--- src/rtl/priority_encoder_4x2_pkg.sv ---
// ----------------------------------------------------------------------------
// encoder_pkg
//
// Shared definitions for the registered 4-to-2 priority encoder and its
// combinational priority picker.
//
// Contents:
//   CODE_W         - width of the encoded request index (2)
//   N_REQ          - number of request lines (4)
//   enc_state_t    - issue FSM states: IDLE (no code out), PRESENT (code held)
//   code_to_onehot - expands an encoded index into a one-hot request mask
// ----------------------------------------------------------------------------
package encoder_pkg;

  localparam int CODE_W = 2;
  localparam int N_REQ  = 4;

  // IDLE: nothing presented, waiting for a pending request to issue.
  // PRESENT: a code is on A with valid high, waiting for ready.
  typedef enum logic [0:0] {
    IDLE    = 1'b0,
    PRESENT = 1'b1
  } enc_state_t;

  // Turns the served index into the mask of the pending bit it retires.
  function automatic logic [N_REQ-1:0] code_to_onehot(input logic [CODE_W-1:0] code);
    logic [N_REQ-1:0] one;
    one = {{(N_REQ-1){1'b0}}, 1'b1};
    return one << code;
  endfunction

endpackage : encoder_pkg

--- src/rtl/priority_encoder_4x2_if.sv ---
// ----------------------------------------------------------------------------
// priority_encoder_4x2_if
//
// Request/handshake bundle between the request sources plus code consumer
// (master side) and the priority encoder (slave side).
//
// Signals:
//   E       - enable; gates request capture and issue of a new code
//   D       - request lines, multi-hot, level-sampled every cycle
//   ready   - consumer accepts the presented code when high with valid
//   A       - encoded index of the request being served
//   valid   - A holds a code awaiting acceptance
//   pending - captured, not-yet-served requests
//
// Modports:
//   master - environment: drives E, D, ready; observes A, valid, pending
//   slave  - encoder: observes E, D, ready; drives A, valid, pending
// ----------------------------------------------------------------------------
interface priority_encoder_4x2_if;
  import encoder_pkg::*;

  logic              E;
  logic [N_REQ-1:0]  D;
  logic              ready;
  logic [CODE_W-1:0] A;
  logic              valid;
  logic [N_REQ-1:0]  pending;

  modport master (
    output E,
    output D,
    output ready,
    input  A,
    input  valid,
    input  pending
  );

  modport slave (
    input  E,
    input  D,
    input  ready,
    output A,
    output valid,
    output pending
  );

endinterface : priority_encoder_4x2_if

--- src/rtl/priority_encoder_4x2_prio_pick4.sv ---
// ----------------------------------------------------------------------------
// prio_pick4
//
// Purely combinational priority pick over four request bits.
//
// Parameters:
//   HIGH_FIRST - 1: highest set index wins; 0: lowest set index wins
// Ports:
//   req [3:0] in  - request vector to pick from
//   idx [1:0] out - index of the winning request (0 when req is empty)
//   any       out - at least one request bit is set
//
// idx is only meaningful while any is high; callers must gate on any so
// that an empty vector never turns into an issued code.
// ----------------------------------------------------------------------------
module prio_pick4
  import encoder_pkg::*;
#(
  parameter bit HIGH_FIRST = 1'b1
) (
  input  logic [N_REQ-1:0]  req,
  output logic [CODE_W-1:0] idx,
  output logic              any
);

  // The scan direction is chosen so that the winning bit is the last one
  // visited: ascending for high-first, descending for low-first. Later
  // hits overwrite earlier ones, which leaves the priority winner in idx.
  always_comb begin
    idx = '0;
    any = |req;
    if (HIGH_FIRST) begin
      for (int i = 0; i < N_REQ; i++) begin
        if (req[i]) begin
          idx = CODE_W'(i);
        end
      end
    end else begin
      for (int i = N_REQ - 1; i >= 0; i--) begin
        if (req[i]) begin
          idx = CODE_W'(i);
        end
      end
    end
  end

endmodule : prio_pick4

--- src/rtl/priority_encoder_4x2.sv ---
// ----------------------------------------------------------------------------
// priority_encoder_4x2
//
// Registered 4-to-2 priority encoder with request latching and a
// valid/ready output handshake. Requests on D are accumulated into a
// pending register and served one at a time: the priority winner of
// pending is presented as A with valid, and held until the consumer
// raises ready. Accepting retires that pending bit, and the FSM spends one
// cycle in IDLE before the next code, so at most one code every 2 cycles.
//
// Parameters:
//   HIGH_FIRST - 1: bit 3 has highest priority; 0: bit 0 has highest
// Ports:
//   clk   in  - single clock, all state updates on the rising edge
//   rst_n in  - synchronous active-low reset
//   bus       - priority_encoder_4x2_if.slave (E, D, ready in;
//               A, valid, pending out)
//
// Timing: D sampled at edge k is in pending after edge k; an idle encoder
// raises valid with A after edge k+1. valid and A are registered and never
// depend combinationally on ready, so the consumer may derive ready from
// valid/A without creating a loop.
// ----------------------------------------------------------------------------
module priority_encoder_4x2
  import encoder_pkg::*;
#(
  parameter bit HIGH_FIRST = 1'b1
) (
  input logic                  clk,
  input logic                  rst_n,
  priority_encoder_4x2_if.slave bus
);

  enc_state_t        state_q;
  logic [CODE_W-1:0] a_q;
  logic              valid_q;
  logic [N_REQ-1:0]  pending_q;

  logic [CODE_W-1:0] pick_idx;
  logic              pick_any;
  logic              accept;
  logic [N_REQ-1:0]  clr;
  logic [N_REQ-1:0]  pending_next;

  // The issue decision looks at the registered pending set, so a request
  // captured at edge k can be issued no earlier than edge k+1.
  prio_pick4 #(
    .HIGH_FIRST (HIGH_FIRST)
  ) u_pick (
    .req (pending_q),
    .idx (pick_idx),
    .any (pick_any)
  );

  assign accept = valid_q & bus.ready;
  assign clr    = accept ? code_to_onehot(a_q) : '0;

  // Clear is applied before the new requests are OR-ed in, so a request
  // for the code being accepted in the same cycle keeps its pending bit
  // set and is served again later. With E low, D is ignored but an
  // accepted code is still retired.
  always_comb begin
    pending_next = pending_q & ~clr;
    if (bus.E) begin
      pending_next = pending_next | bus.D;
    end
  end

  always_ff @(posedge clk) begin
    if (!rst_n) begin
      pending_q <= '0;
    end else begin
      pending_q <= pending_next;
    end
  end

  // Issue FSM. In PRESENT, A and valid are frozen regardless of E, D or
  // pending changes: a higher-priority arrival never preempts the code on
  // the bus. Leaving PRESENT always passes through IDLE, which is the
  // one-cycle valid-low bubble between consecutive codes. Reset drops a
  // code in flight without any handshake.
  always_ff @(posedge clk) begin
    if (!rst_n) begin
      state_q <= IDLE;
      a_q     <= '0;
      valid_q <= 1'b0;
    end else begin
      case (state_q)
        IDLE: begin
          if (bus.E && pick_any) begin
            a_q     <= pick_idx;
            valid_q <= 1'b1;
            state_q <= PRESENT;
          end
        end
        PRESENT: begin
          if (bus.ready) begin
            valid_q <= 1'b0;
            state_q <= IDLE;
          end
        end
        default: begin
          valid_q <= 1'b0;
          state_q <= IDLE;
        end
      endcase
    end
  end

  assign bus.A       = a_q;
  assign bus.valid   = valid_q;
  assign bus.pending = pending_q;

  // A presented code stays put until it is accepted.
  property p_hold_until_ready;
    @(posedge clk) disable iff (!rst_n)
      (valid_q && !bus.ready) |=> (valid_q && $stable(a_q));
  endproperty
  a_hold_until_ready : assert property (p_hold_until_ready);

  // Every accept is followed by at least one valid-low cycle.
  property p_bubble_after_accept;
    @(posedge clk) disable iff (!rst_n)
      accept |=> !valid_q;
  endproperty
  a_bubble_after_accept : assert property (p_bubble_after_accept);

  // valid is the registered image of the PRESENT state.
  property p_valid_matches_state;
    @(posedge clk) disable iff (!rst_n)
      valid_q == (state_q == PRESENT);
  endproperty
  a_valid_matches_state : assert property (p_valid_matches_state);

  // An empty pending set never issues a code.
  property p_no_empty_issue;
    @(posedge clk) disable iff (!rst_n)
      (!valid_q && pending_q == '0) |=> !valid_q;
  endproperty
  a_no_empty_issue : assert property (p_no_empty_issue);

endmodule : priority_encoder_4x2

--- src/flat_wrapper.sv ---
// flat-port wrapper written by rule: the top's interface ports become plain ports
module priority_encoder_4x2_flat import encoder_pkg::*;
#(
  parameter bit HIGH_FIRST = 1'b1
)
  (clk, rst_n, bus_E, bus_D, bus_ready, bus_A, bus_valid, bus_pending);
  priority_encoder_4x2_if bus_i ();
  input logic clk;
  input logic rst_n;
  input wire logic [$bits(bus_i.E)-1:0] bus_E;
  input wire logic [$bits(bus_i.D)-1:0] bus_D;
  input wire logic [$bits(bus_i.ready)-1:0] bus_ready;
  output wire logic [$bits(bus_i.A)-1:0] bus_A;
  output wire logic [$bits(bus_i.valid)-1:0] bus_valid;
  output wire logic [$bits(bus_i.pending)-1:0] bus_pending;
  assign bus_i.E = bus_E;
  assign bus_i.D = bus_D;
  assign bus_i.ready = bus_ready;
  assign bus_A = bus_i.A;
  assign bus_valid = bus_i.valid;
  assign bus_pending = bus_i.pending;
  priority_encoder_4x2 #(.HIGH_FIRST(HIGH_FIRST)) u_core (.clk(clk), .rst_n(rst_n), .bus(bus_i));
endmodule
--- config.mk ---
export PLATFORM = asap7
export DESIGN_NAME = priority_encoder_4x2_flat
export DESIGN_NICKNAME = d
export VERILOG_FILES = /design/src/rtl/priority_encoder_4x2_pkg.sv /design/src/rtl/priority_encoder_4x2_if.sv /design/src/rtl/priority_encoder_4x2_prio_pick4.sv /design/src/rtl/priority_encoder_4x2.sv /design/src/flat_wrapper.sv
export SDC_FILE = /design/constraint.sdc
export NUM_CORES = 1
export LEC_CHECK = 0
export BUFFER_PORTS_ARGS = -buffer_cell BUFx2_ASAP7_75t_R
export CAP_MARGIN = 20
export CORE_AREA = 3 3 7.1 7.3
export CORNER = BC
export CTS_BUF_LIST = BUFx4_ASAP7_75t_R
export DETAILED_ROUTE_END_ITERATION = 12
export DIE_AREA = 0 0 10.1 10.3
export PLACE_DENSITY = 0.64
export SYNTH_ARGS = -nofsm -noshare
export SYNTH_HDL_FRONTEND = slang
export SYNTH_SLANG_ARGS = --single-unit
--- constraint.sdc ---
# times in ps, capacitances in fF
create_clock -name clk -period 260 [get_ports clk]
set_input_delay 52 -clock clk [delete_from_list [all_inputs] [get_ports clk]]
set_output_delay 52 -clock clk [all_outputs]
set_load 0.5 [all_outputs]
* After elaboration in Yosys (flattened, before gate mapping) *
Index checks and enable logic that the tools add are counted.

storage, ports and cells
  register bits after elaboration = 8
  input bits = 8
  word-level logic and storage cells = 27

operators by class
  eq/ne operators = 2
  shift-type cells = 1
  muxes and demuxes = 11
  bitwise gates (word level) = 5
  reductions and logical operators = 4

operators with widths
  operator               number
  $mux W4                2
  $mux W1                5
  $and A4 B4 Y4          1
  $mux W2                2
  $not A4 Y4             1
  $or A4 B4 Y4           1
  $pmux W1 S2            2
  $reduce_and A2 Y1      2
  $reduce_or A4 Y1       1
  $shl A1 B2 Y4 const A  1
  $ne A2 B1 Y1 const B   1
  $ne A2 B2 Y1 const B   1
  $and A1 B1 Y1          1
  $logic_and A1 B1 Y1    1
  $not A1 Y1             1

* Depth between registers and ports, before layout *
Gate-level depths: netlist of the first run.

  word-level depth = 6
  depth in mapped cells = 3
  depth with buffers taken out = 3

* By module *
Synthesis of the first run repeated with hierarchy kept, for this count alone.

unflattened totals
  cells, all modules = 42
  area total of the unflattened synthesis = 5.453 um^2

modules (own cells, without submodules)
  module                times used  cells an instance  area each (um^2)
  priority_encoder_4x2  1           38                 5.045
  prio_pick4            1           4                  0.408

* Worst setup path before layout of the first run *
OpenSTA, ideal clock, no wires.

  kind = input port to flip-flop
  start point = input bus_E
  end point = register u_core.pending_q[0] (netlist: u_core.bus.pending[0])
  library setup time = 10.1 ps
  data arrival time = 120.6 ps
  required time = 249.9 ps
  slack = 129.4 ps
  stages on the path = 3
  path through = AND2x2 > OR5x1 > OA211x2

between the ends
  longest elaborated chain between the ends = 1

ends and longest elaborated chain
  item                    RTL line                    RTL
  start: declaration      flat_wrapper.sv:10          input wire logic [$bits(bus_i.E)-1:0] bus_E;
  $mux W4                 priority_encoder_4x2.sv:64  if (bus.E) begin
  end signal: assignment  priority_encoder_4x2.sv:73  pending_q <= pending_next;
  end: declaration        priority_encoder_4x2.sv:37  logic [N_REQ-1:0] pending_q;

No other way between the ends.
A chain may end at the register's enable or synchronous reset.

* Worst setup path in the final report of the first run *
  start point = register u_core.pending_q[3] (netlist: u_core.bus.pending[3])
  end point = output bus_pending[3]

RTL lines
  item              RTL line            RTL
  end: declaration  flat_wrapper.sv:15  output wire logic [$bits(bus_i.pending)-1:0] bus_pending;

No word-level cell between the ends.

==> flow_metrics.tcl, run 1 <==
set metrics [dict create \
    grt_usage_pct 1.77 \
    clock_latency_ps 34 \
    post_cts_resized 0 \
    syn_area_per_cell_um2 0.128 \
    leakagePower_nw 4.24 \
    wl_m3_um 62 \
    final_hold_viol_count 0 \
    rr_startpoint "u_core.bus.pending[3]" \
    critPathMaxFanout 4 \
    period_share_pct 61.3 \
    rsz0062_at_grt "no" \
    rr_worst_depth 3 \
    syn2layout_area_growth_pct 40.0 \
    start_util_pct 33.5 \
    pwr-share-comb_pct 20.1 \
    diodes 0 \
    htree_levels 1 \
    final_area_um2 7.70 \
    nets 70 \
    drive_above_1_share_pct 58.3 \
    post_drt_via_cell_ratio 5.07 \
    crit_arrival_ps 107 \
    critical_path.top_delay_family "flip-flops" \
    max_slew_margin_pct 89.6 \
    start_kind "register" \
    pwr-share-seq_pct 45.2 \
    hpwl_um 122 \
    min_from "rst_n" \
    hold_slack_ps 37.9 \
    synthDistinctLibCells 12 \
    grt-ovfl-total 0 \
    whs_endpoint "u_core.bus.A[1]" \
    vias 456 \
    fin_setup_tns_ps 0 \
    cts_tree "done" \
    max_stage_delay_ps 46 \
    crit_path_end_kind "primary output" \
    die_w_um 10.1 \
    drcViolationCount 0 \
    yosys.area.top_type "DFFHQNx1" \
    routedLengthm2_um 38 \
    ys_warn_count 1 \
    clk_pin_slew_worst_paths_ps 10 \
    drt_wl_total_um 141 \
    finClkSkew_ps 0.869 \
    status "finished, final reports clean" \
    required_ps 208 \
    synth-seq-cells 8 \
    grt_pass1_wl_um 209 \
    crit_chain "INVx1, BUFx2" \
    regToRegSetupSlack_ps 145 \
    setup_violations 0 \
    period_minus_slack_ps 159 \
    critPathKind "reg2out" \
    worstMarginPinSlew_ps 33.2 \
    coreArea_um2 16.4 \
    worstHoldPathCells 2 \
    die-area_um2 104 \
    syn_inst 43 \
    critical_path.n_buffers_inverters 2 \
    std_cell_rows 15 \
    ant_nets 0 \
    ir_drop_mv 2.64 \
    grt_start_max_net_pins 9 \
    routabilityCongestion 0.468 \
    io_pins 15 \
    cts_buffer_depth 2 \
    syn-num-nets 51 \
    ys_top_cells_by_area "DFFHQNx1 (42%), OA21x2 (13%), OA211x2 (8.5%), OR5x1 (8.5%), AND2x2 (8.0%)" \
    die_h_um 10.3 \
    post-cts-setup-buffers 0 \
    portBuffers 14 \
    power_switching_mw 0.0307 \
    synth-seq-area-share_pct 42.4 \
    synth_top_area_share_pct 42.4 \
    dr.first_iter.drc_count 7 \
    cts_buffers 3 \
    crit_path_top_delay_cell "DFFHQNx1" \
    syn_area_um2 5.50 \
    cts_hold_buf 0 \
    internal_power_mw 0.0939 \
    r2r-end "u_core.bus.A[0]" \
    root_buffer "BUFx4" \
    route.m4.wl_um 19 \
    power.clock.fraction_pct 34.6 \
    post_dp_cell_area_um2 7.39 \
    hold_class "in2reg" \
    p_per_area_nw_per_um2 16200 \
    drv_slew 0 \
    grt_pass1_vias 470 \
    max-cap-violations 0 \
    wl_per_cell_um 1.57 \
    dr.pass1.iters 4 \
    max_freq_mhz 6270 \
    swShare_pct 24.6 \
    clock_sinks 8 \
]
==> cells in the mapped netlist <==
cell type and count:
NOR2x1 2, OA211x2 4, AND4x1 1, OA21x2 7, DFFHQNx1 8, INVx2 2, OR5x1 4, AND2x2 5
NAND2x1 1, AOI21x1 1, INVx1 7, AOI211x1 1
==> routing by layer <==
| metal | global-route usage, % | up-vias | part of all wire [%] |
|---|---|---|---|
| M1 | - | 186 | - |
| M2 | 2.45 | 227 | 27 |
| M3 | 2.70 | 28 | 44 |
| M4 | 1.65 | 15 | 13 |
| M5 | 2.24 | 0 | 14 |
| M6 | 0 | 0 | 0 |
| M7 | 0 | - | 0 |
==> power groups by stage <==
stage	Sequential, mW	Combinational, mW	Clock [mW]
detailed placement	0.0575	0.0255	0
global route	0.0566	0.0266	0.0452
CTS	0.0564	0.0256	0.0436
finish	0.0564	0.0251	0.0431
global placement	0.0576	0.0255	0
floorplan	0.0570	0.0167	0
==> cell usage in the layout (no fill, tap or decap) <==
cell       n
AND2x2     5
NOR2x1     2
BUFx4      3
OR5x1      4
DFFHQNx1   8
OA211x2    4
AOI21x1    1
BUFx2     14
INVx1      7
OA21x2     7
INVx2      2
AND4x1     1
NAND2x1    1
AOI211x1   1
==> sequential cells by signal, indices dropped and copies added (netlist names) <==
| name | cells |
|---|---|
| u_core.state_q | 1 |
| u_core.bus.A | 2 |
| u_core.bus.pending | 4 |
| u_core.bus.valid | 1 |
==> worst max-delay path by stage <==
stage / cells past startpoint / end / slack, ps / startpoint
2_1_floorplan: 3 / u_core.bus.pending[0] / 129 / bus_E
4_1_cts: 2 / bus_pending[3] / 99 / u_core.bus.pending[3]
5_1_grt: 2 / bus_pending[3] / 95 / u_core.bus.pending[3]
6_report: 2 / bus_pending[3] / 101 / u_core.bus.pending[3]
3_5_place_dp: 4 / u_core.bus.pending[1] / 108 / bus_E
3_3_place_gp: 4 / u_core.bus.pending[0] / 109 / bus_E
==> per-stage QoR <==
stage	util (%)	cells	total power, mW	setup slack (ps)
2_1_floorplan	-	43	0.0737	129
3_3_place_gp	45.1	87	0.0831	109
3_5_place_dp	45.1	87	0.0830	108
4_1_cts	46.9	90	0.126	99.4
5_1_grt	46.9	90	0.128	95.3
6_report	46.9	90	0.125	101
==> cell type report <==
type                    instances  area [um^2]
repair buffers                 14         1.02
fillers                       101         8.70
multi-input cells              26         2.74
inverters                       9        0.423
clock buffers                   3        0.306
well taps                      30        0.875
flip-flops and latches          8         2.33
==> cell families after synthesis <==
group                  Yosys count  share of synthesized area [%]
AOI/OAI and AO/OA               13                           26.8
buffers and inverters            9                           7.69
DFF                              8                           42.4
and+or+nand+nor                 13                           23.1
Note: power is estimated with default switching activity, not from simulation.
==> run 2: changes to the inputs <==
--- a/config.mk
+++ b/config.mk
@@ -5,6 +5,7 @@
 export SDC_FILE = /design/constraint.sdc
 export NUM_CORES = 1
 export LEC_CHECK = 0
+export ABC_AREA = 1
 export BUFFER_PORTS_ARGS = -buffer_cell BUFx2_ASAP7_75t_R
 export CAP_MARGIN = 20
 export CORE_AREA = 3 3 7.1 7.3
@@ -12,7 +13,7 @@
 export CTS_BUF_LIST = BUFx4_ASAP7_75t_R
 export DETAILED_ROUTE_END_ITERATION = 12
 export DIE_AREA = 0 0 10.1 10.3
-export PLACE_DENSITY = 0.64
+export PLACE_DENSITY = 0.7
 export SYNTH_ARGS = -nofsm -noshare
 export SYNTH_HDL_FRONTEND = slang
 export SYNTH_SLANG_ARGS = --single-unit
==> constraint.sdc (replaced) <==
# times in ps, capacitances in fF
create_clock -name clk -period 156 [get_ports clk]
set_input_delay 31.2 -clock clk [delete_from_list [all_inputs] [get_ports clk]]
set_output_delay 31.2 -clock clk [all_outputs]
set_load 0.5 [all_outputs]
==> run 2 against run 1 <==
Die area stayed put. Hold slack worse by 28 ps. Largest cell class unchanged. Non-clock buffer count unchanged. Sequential cell count is the same. Via count fell by 0.22%. Sequential power increased by 63%. Largest power group unchanged. Synthesized cell count rose by 26%. Synthesized area increased by 17%. Power grew 70%. Sequential share of layout area down 2.9 points.
==> flow_metrics.tcl, run 2 <==
set metrics [dict create \
    drive_above_1_share_pct 35.7 \
    coreArea_um2 16.4 \
    dr.pass1.iters 4 \
    route.m4.wl_um 28 \
    startpoint "u_core.bus.A[1]" \
    cts_buffer_depth 2 \
    grt_pass1_vias 501 \
    required_ps 125 \
    rsz0062_at_grt "no" \
    drcViolationCount 0 \
    leakagePower_nw 4.66 \
    die_w_um 10.1 \
    post-cts-setup-buffers 0 \
    p_per_area_nw_per_um2 24900 \
    synthAdderAreaFrac_pct 0 \
    regToRegSetupSlack_ps 43 \
    synth-seq-area-share_pct 36.2 \
    dr.first_iter.drc_count 2 \
    async_reset_ff_share_pct 0 \
    grt_pass1_wl_um 217 \
    cts_hold_buf 0 \
    grt-ovfl-total 0 \
    period_share_pct 95.1 \
    vias 455 \
    fin_setup_tns_ps 0 \
    cts_buffers 3 \
    cts_tree "done" \
    synth_comb_area_leader "compound AO/OA/AOI/OAI gates" \
    r2r-end "u_core.bus.A[1]" \
    syn_inst 54 \
    std_cell_rows 15 \
    period_minus_slack_ps 148 \
    ir_drop_mv 4.35 \
    yosys-top-cells-count "NAND2x1 (13), DFFHQNx1 (8), INVx1 (8)" \
    synth-seq-cells 8 \
    max_slew_margin_pct 82.9 \
    largest_reg_flops 4 \
    yosysMostFrequentCell "NAND2x1" \
    portBuffers 14 \
    die_h_um 10.3 \
    wl_m3_um 58 \
    die-area_um2 104 \
    synth_top_area_share_pct 36.2 \
    diodes 0 \
    layout_commonest_cell "BUFx2" \
    worstMarginPinSlew_ps 54.6 \
    yosys.area.top_type "DFFHQNx1" \
    max_freq_mhz 6740 \
    status "finished, final reports clean" \
    clk_pin_slew_worst_paths_ps 10 \
    ys_top_cells_by_area "DFFHQNx1 (36%), NAND2x1 (18%), AOI21x1 (13%), OAI21x1 (9.0%), INVx1 (5.4%)" \
    endpoint "bus_A[1]" \
    final_hold_viol_count 0 \
    syn_area_per_cell_um2 0.119 \
    crit_path_end_kind "primary output" \
    ant_nets 0 \
    setup_violations 0 \
    synthFlopType "DFFHQNx1" \
    synthDistinctLibCells 13 \
    routabilityCongestion 0.472 \
    syn-num-nets 62 \
    critPathKind "reg2out" \
    finClkSkew_ps 0.708 \
    htree_levels 1 \
    drt_wl_total_um 137 \
    fillers 102 \
    stdcell_count 100 \
    rr_worst_depth 4 \
    clock_latency_ps 34 \
    ys_warn_count 1 \
    hpwl_um 125 \
    syn2layout_area_growth_pct 31.9 \
    post_drt_via_cell_ratio 4.55 \
    root_buffer "BUFx4" \
    start_util_pct 39.3 \
    wl_per_cell_um 1.37 \
    synth_compound_area_share_pct 29.2 \
    dp.cells 97 \
    critPathMaxFanout 4 \
    nets 80 \
    crit_arrival_ps 117 \
    start_kind "register" \
    post_synth_and_or_nand_nor_area_fraction_pct 24.0 \
    routedLengthm2_um 40 \
    syn_area_um2 6.44 \
    grt_usage_pct 1.80 \
    rr_startpoint "u_core.state_q" \
    post_cts_resized 0 \
    synth_xor_area_share_pct 0 \
    hold_class "in2reg" \
    max-cap-violations 0 \
    drv_slew 0 \
    grt_start_max_net_pins 7 \
    clock_sinks 8 \
    io_pins 15 \
    final_cell_mix "BUFx2 (14), NAND2x1 (13), INVx1 (8), DFFHQNx1 (8), AOI21x1 (7)" \
]
==> run 2: cell types whose count changed after synthesis, sizes merged, moves of 2 or more <==
cell	delta
AND2	-4
AO21	+2
AOI21	+6
INV	+2
NAND2	+13
OA21	-4
OA211	-4
OAI21	+5
OR5	-4
==> run 2: cell type report <==
cell class	instances	area, um^2	share of cell area [%]
multi-input combinational	34	3.43	40.3
clock buffer	3	0.306	3.60
tap	30	0.875	10.3
timing repair buffer	14	1.02	12.0
inverter	11	0.539	6.35
sequential	8	2.33	27.4
==> run 2: how the worst min path moves through the flow <==
stage | start | end | cells past startpoint
6_report | rst_n | u_core.state_q | 2
3_5_place_dp | rst_n | u_core.state_q | 2
4_1_cts | rst_n | u_core.state_q | 2
5_1_grt | rst_n | u_core.state_q | 2
3_3_place_gp | rst_n | u_core.state_q | 2
2_1_floorplan | rst_n | u_core.bus.valid | 1
==> run 2: metal layers <==
layer	vias up	track usage (%)	part of all wire (%)
M1	199	-	-
M7	-	0	0
M3	26	2.84	42
M2	217	2.71	29
M6	0	0	0
M4	13	2.20	20
M5	0	1.37	7.3
==> run 2: stage by stage <==
| stage | setup slack (ps) | instance area [um^2] | power, mW | utilization (%) | hold slack (ps) |
|---|---|---|---|---|---|
| detailed placement | 41.3 | 8.19 | 0.142 | 50.0 | 46.3 |
| finish | 7.59 | 8.50 | 0.212 | 51.8 | 9.52 |
| global route | 3.39 | 8.50 | 0.219 | 51.8 | 8.97 |
| CTS | 6.68 | 8.50 | 0.214 | 51.8 | 9.46 |
| global placement | 42.0 | 8.19 | 0.142 | 50.0 | 46.4 |
| floorplan | 47.7 | 6.44 | 0.129 | - | 31.4 |
==> run 2: worst max-delay path: stages, from the launching register on <==
cell and delay, ps:
DFFHQNx1 47, INVx1 17, BUFx2 18
==> run 2: cells by family after synthesis <==
group / count (synthesis)
buffers and inverters: 12
AND/OR/NAND/NOR: 17
flip-flops: 8
AO/OA/AOI/OAI: 17
==> run 2: power breakdown <==
part	internal [mW]	leakage (nW)	switching [mW]	total, mW
Clock	0.0457	0.228	0.0267	0.0725
Sequential	0.0856	1.29	0.00610	0.0917
Combinational	0.0208	3.14	0.0268	0.0475
==> run 3: changes to the inputs <==
==> constraint.sdc (replaced) <==
# times in ps, capacitances in fF
create_clock -name clk -period 180 [get_ports clk]
set_input_delay 36 -clock clk [delete_from_list [all_inputs] [get_ports clk]]
set_output_delay 36 -clock clk [all_outputs]
set_load 0.5 [all_outputs]
==> run 3 against run 2 <==
Combinational power shrank 13%. Die area stayed put. Power decreased by 13%. Utilization unchanged. Setup slack gained 19 ps. First-iteration DRC count did not move. Register-to-register slack improved by 23 ps. Sequential power shrank 13%. Cell area stayed put. Via count increased by 2.6%. Cell count is the same. Critical path type unchanged.
==> flow_metrics.tcl, run 3 (synthesized netlist as in run 2, its figures left out) <==
set metrics [dict create \
    ant_nets 0 \
    rsz0062_at_grt "no" \
    cts_hold_buf 0 \
    grt_pass1_wl_um 214 \
    endpoint "bus_A[1]" \
    finClkSkew_ps 0.665 \
    grt_usage_pct 1.77 \
    required_ps 144 \
    grt-ovfl-total 0 \
    largest_reg_flops 4 \
    routabilityCongestion 0.472 \
    final_cell_mix "BUFx2 (14), NAND2x1 (13), INVx1 (8), DFFHQNx1 (8), AOI21x1 (7)" \
    max-cap-violations 0 \
    ir_drop_mv 3.74 \
    fin_setup_tns_ps 0 \
    critPathKind "reg2out" \
    period_share_pct 85.2 \
    wl_m3_um 60 \
    clock_latency_ps 34 \
    hpwl_um 124 \
    total_power_mw 0.184 \
    r2r-end "u_core.bus.A[1]" \
    setup_violations 0 \
    clk_pin_slew_worst_paths_ps 10 \
    post-cts-setup-buffers 0 \
    nets 80 \
    startpoint "u_core.bus.A[1]" \
    pwr-share-comb_pct 22.5 \
    clock_sinks 8 \
    portBuffers 14 \
    cts_tree "done" \
    diodes 0 \
    critPathMaxFanout 4 \
    power_switching_mw 0.0520 \
    grt_start_max_net_pins 7 \
    io_pins 15 \
    grt_pass1_vias 499 \
    pwr-share-seq_pct 43.2 \
    drv_slew 0 \
    post_drt_via_cell_ratio 4.67 \
    crit_path_end_kind "primary output" \
    route.m4.wl_um 28 \
    cts_buffers 3 \
    worstMarginPinSlew_ps 55.5 \
    final_hold_viol_count 0 \
    die-area_um2 104 \
    max_freq_mhz 6520 \
    vias 467 \
    die_w_um 10.1 \
    dr.pass1.iters 4 \
    root_buffer "BUFx4" \
    swShare_pct 28.3 \
    max_slew_margin_pct 82.7 \
    start_util_pct 39.3 \
    rr_startpoint "u_core.state_q" \
    die_h_um 10.3 \
    crit_arrival_ps 117 \
    drt_wl_total_um 138 \
    htree_levels 1 \
    regToRegSetupSlack_ps 67 \
    leakagePower_nw 4.66 \
    drive_above_1_share_pct 35.7 \
    period_minus_slack_ps 153 \
    wl_per_cell_um 1.38 \
    routedLengthm2_um 39 \
    dr.first_iter.drc_count 2 \
    p_per_area_nw_per_um2 21600 \
    drcViolationCount 0 \
    status "finished, final reports clean" \
    layout_commonest_cell "BUFx2" \
    cts_buffer_depth 2 \
    hold_class "in2reg" \
    coreArea_um2 16.4 \
    internal_power_mw 0.132 \
    syn2layout_area_growth_pct 31.9 \
    start_kind "register" \
    rr_worst_depth 4 \
    post_cts_resized 0 \
    power.clock.fraction_pct 34.3 \
    std_cell_rows 15 \
]
[run 3: cell counts in the layout (fill, tap and decap cells not counted)]
Identical to the previous run, type by type.
[run 3: layout make-up]
| type | instances | area, um^2 |
|---|---|---|
| inverters | 11 | 0.539 |
| flip-flops and latches | 8 | 2.33 |
| clock buffers | 3 | 0.306 |
| well taps | 30 | 0.875 |
| fillers | 105 | 7.90 |
| multi-input cells | 34 | 3.43 |
| repair buffers | 14 | 1.02 |
[run 3: worst min path at each step]
stage,from,to,slack (ps),depth (start not counted)
2_1_floorplan,rst_n,u_core.bus.valid,36,1
3_3_place_gp,u_core.bus.pending[0],u_core.bus.pending[0],48,3
3_5_place_dp,u_core.bus.pending[0],u_core.bus.pending[0],49,3
4_1_cts,rst_n,u_core.state_q,14,2
5_1_grt,rst_n,u_core.state_q,14,2
6_report,rst_n,u_core.state_q,14,2
[run 3: through the flow]
stage	hold slack [ps]	instances	setup WS [ps]	cell area [um^2]	utilization, %
6_report	14.4	100	26.6	8.50	51.8
5_1_grt	13.9	100	23.2	8.50	51.8
4_1_cts	14.3	100	25.9	8.50	51.8
3_5_place_dp	49.0	97	60.5	8.19	50.0
3_3_place_gp	47.8	97	61.2	8.19	50.0
2_1_floorplan	36.2	54	71.7	6.44	-
[run 3: power by group through the flow]
stage / Combinational (mW) / Sequential (mW) / Clock (mW)
global placement: 0.0418 / 0.0811 / 0
CTS: 0.0421 / 0.0795 / 0.0632
finish: 0.0413 / 0.0794 / 0.0630
global route: 0.0440 / 0.0797 / 0.0660
detailed placement: 0.0420 / 0.0812 / 0
floorplan: 0.0313 / 0.0807 / 0
[run 3: worst max-delay path, cell delays in order, from the launching register on]
cell and delay [ps]:
DFFHQNx1 48, INVx1 17, BUFx2 18
[run 3: per-layer routing]
| layer | share of wire [%] | vias up | global-route usage [%] |
|---|---|---|---|
| M7 | 0 | - | 0 |
| M6 | 0 | 0 | 0 |
| M1 | - | 199 | - |
| M5 | 6.5 | 0 | 1.25 |
| M4 | 20 | 13 | 2.20 |
| M2 | 28 | 225 | 2.65 |
| M3 | 43 | 30 | 2.87 |
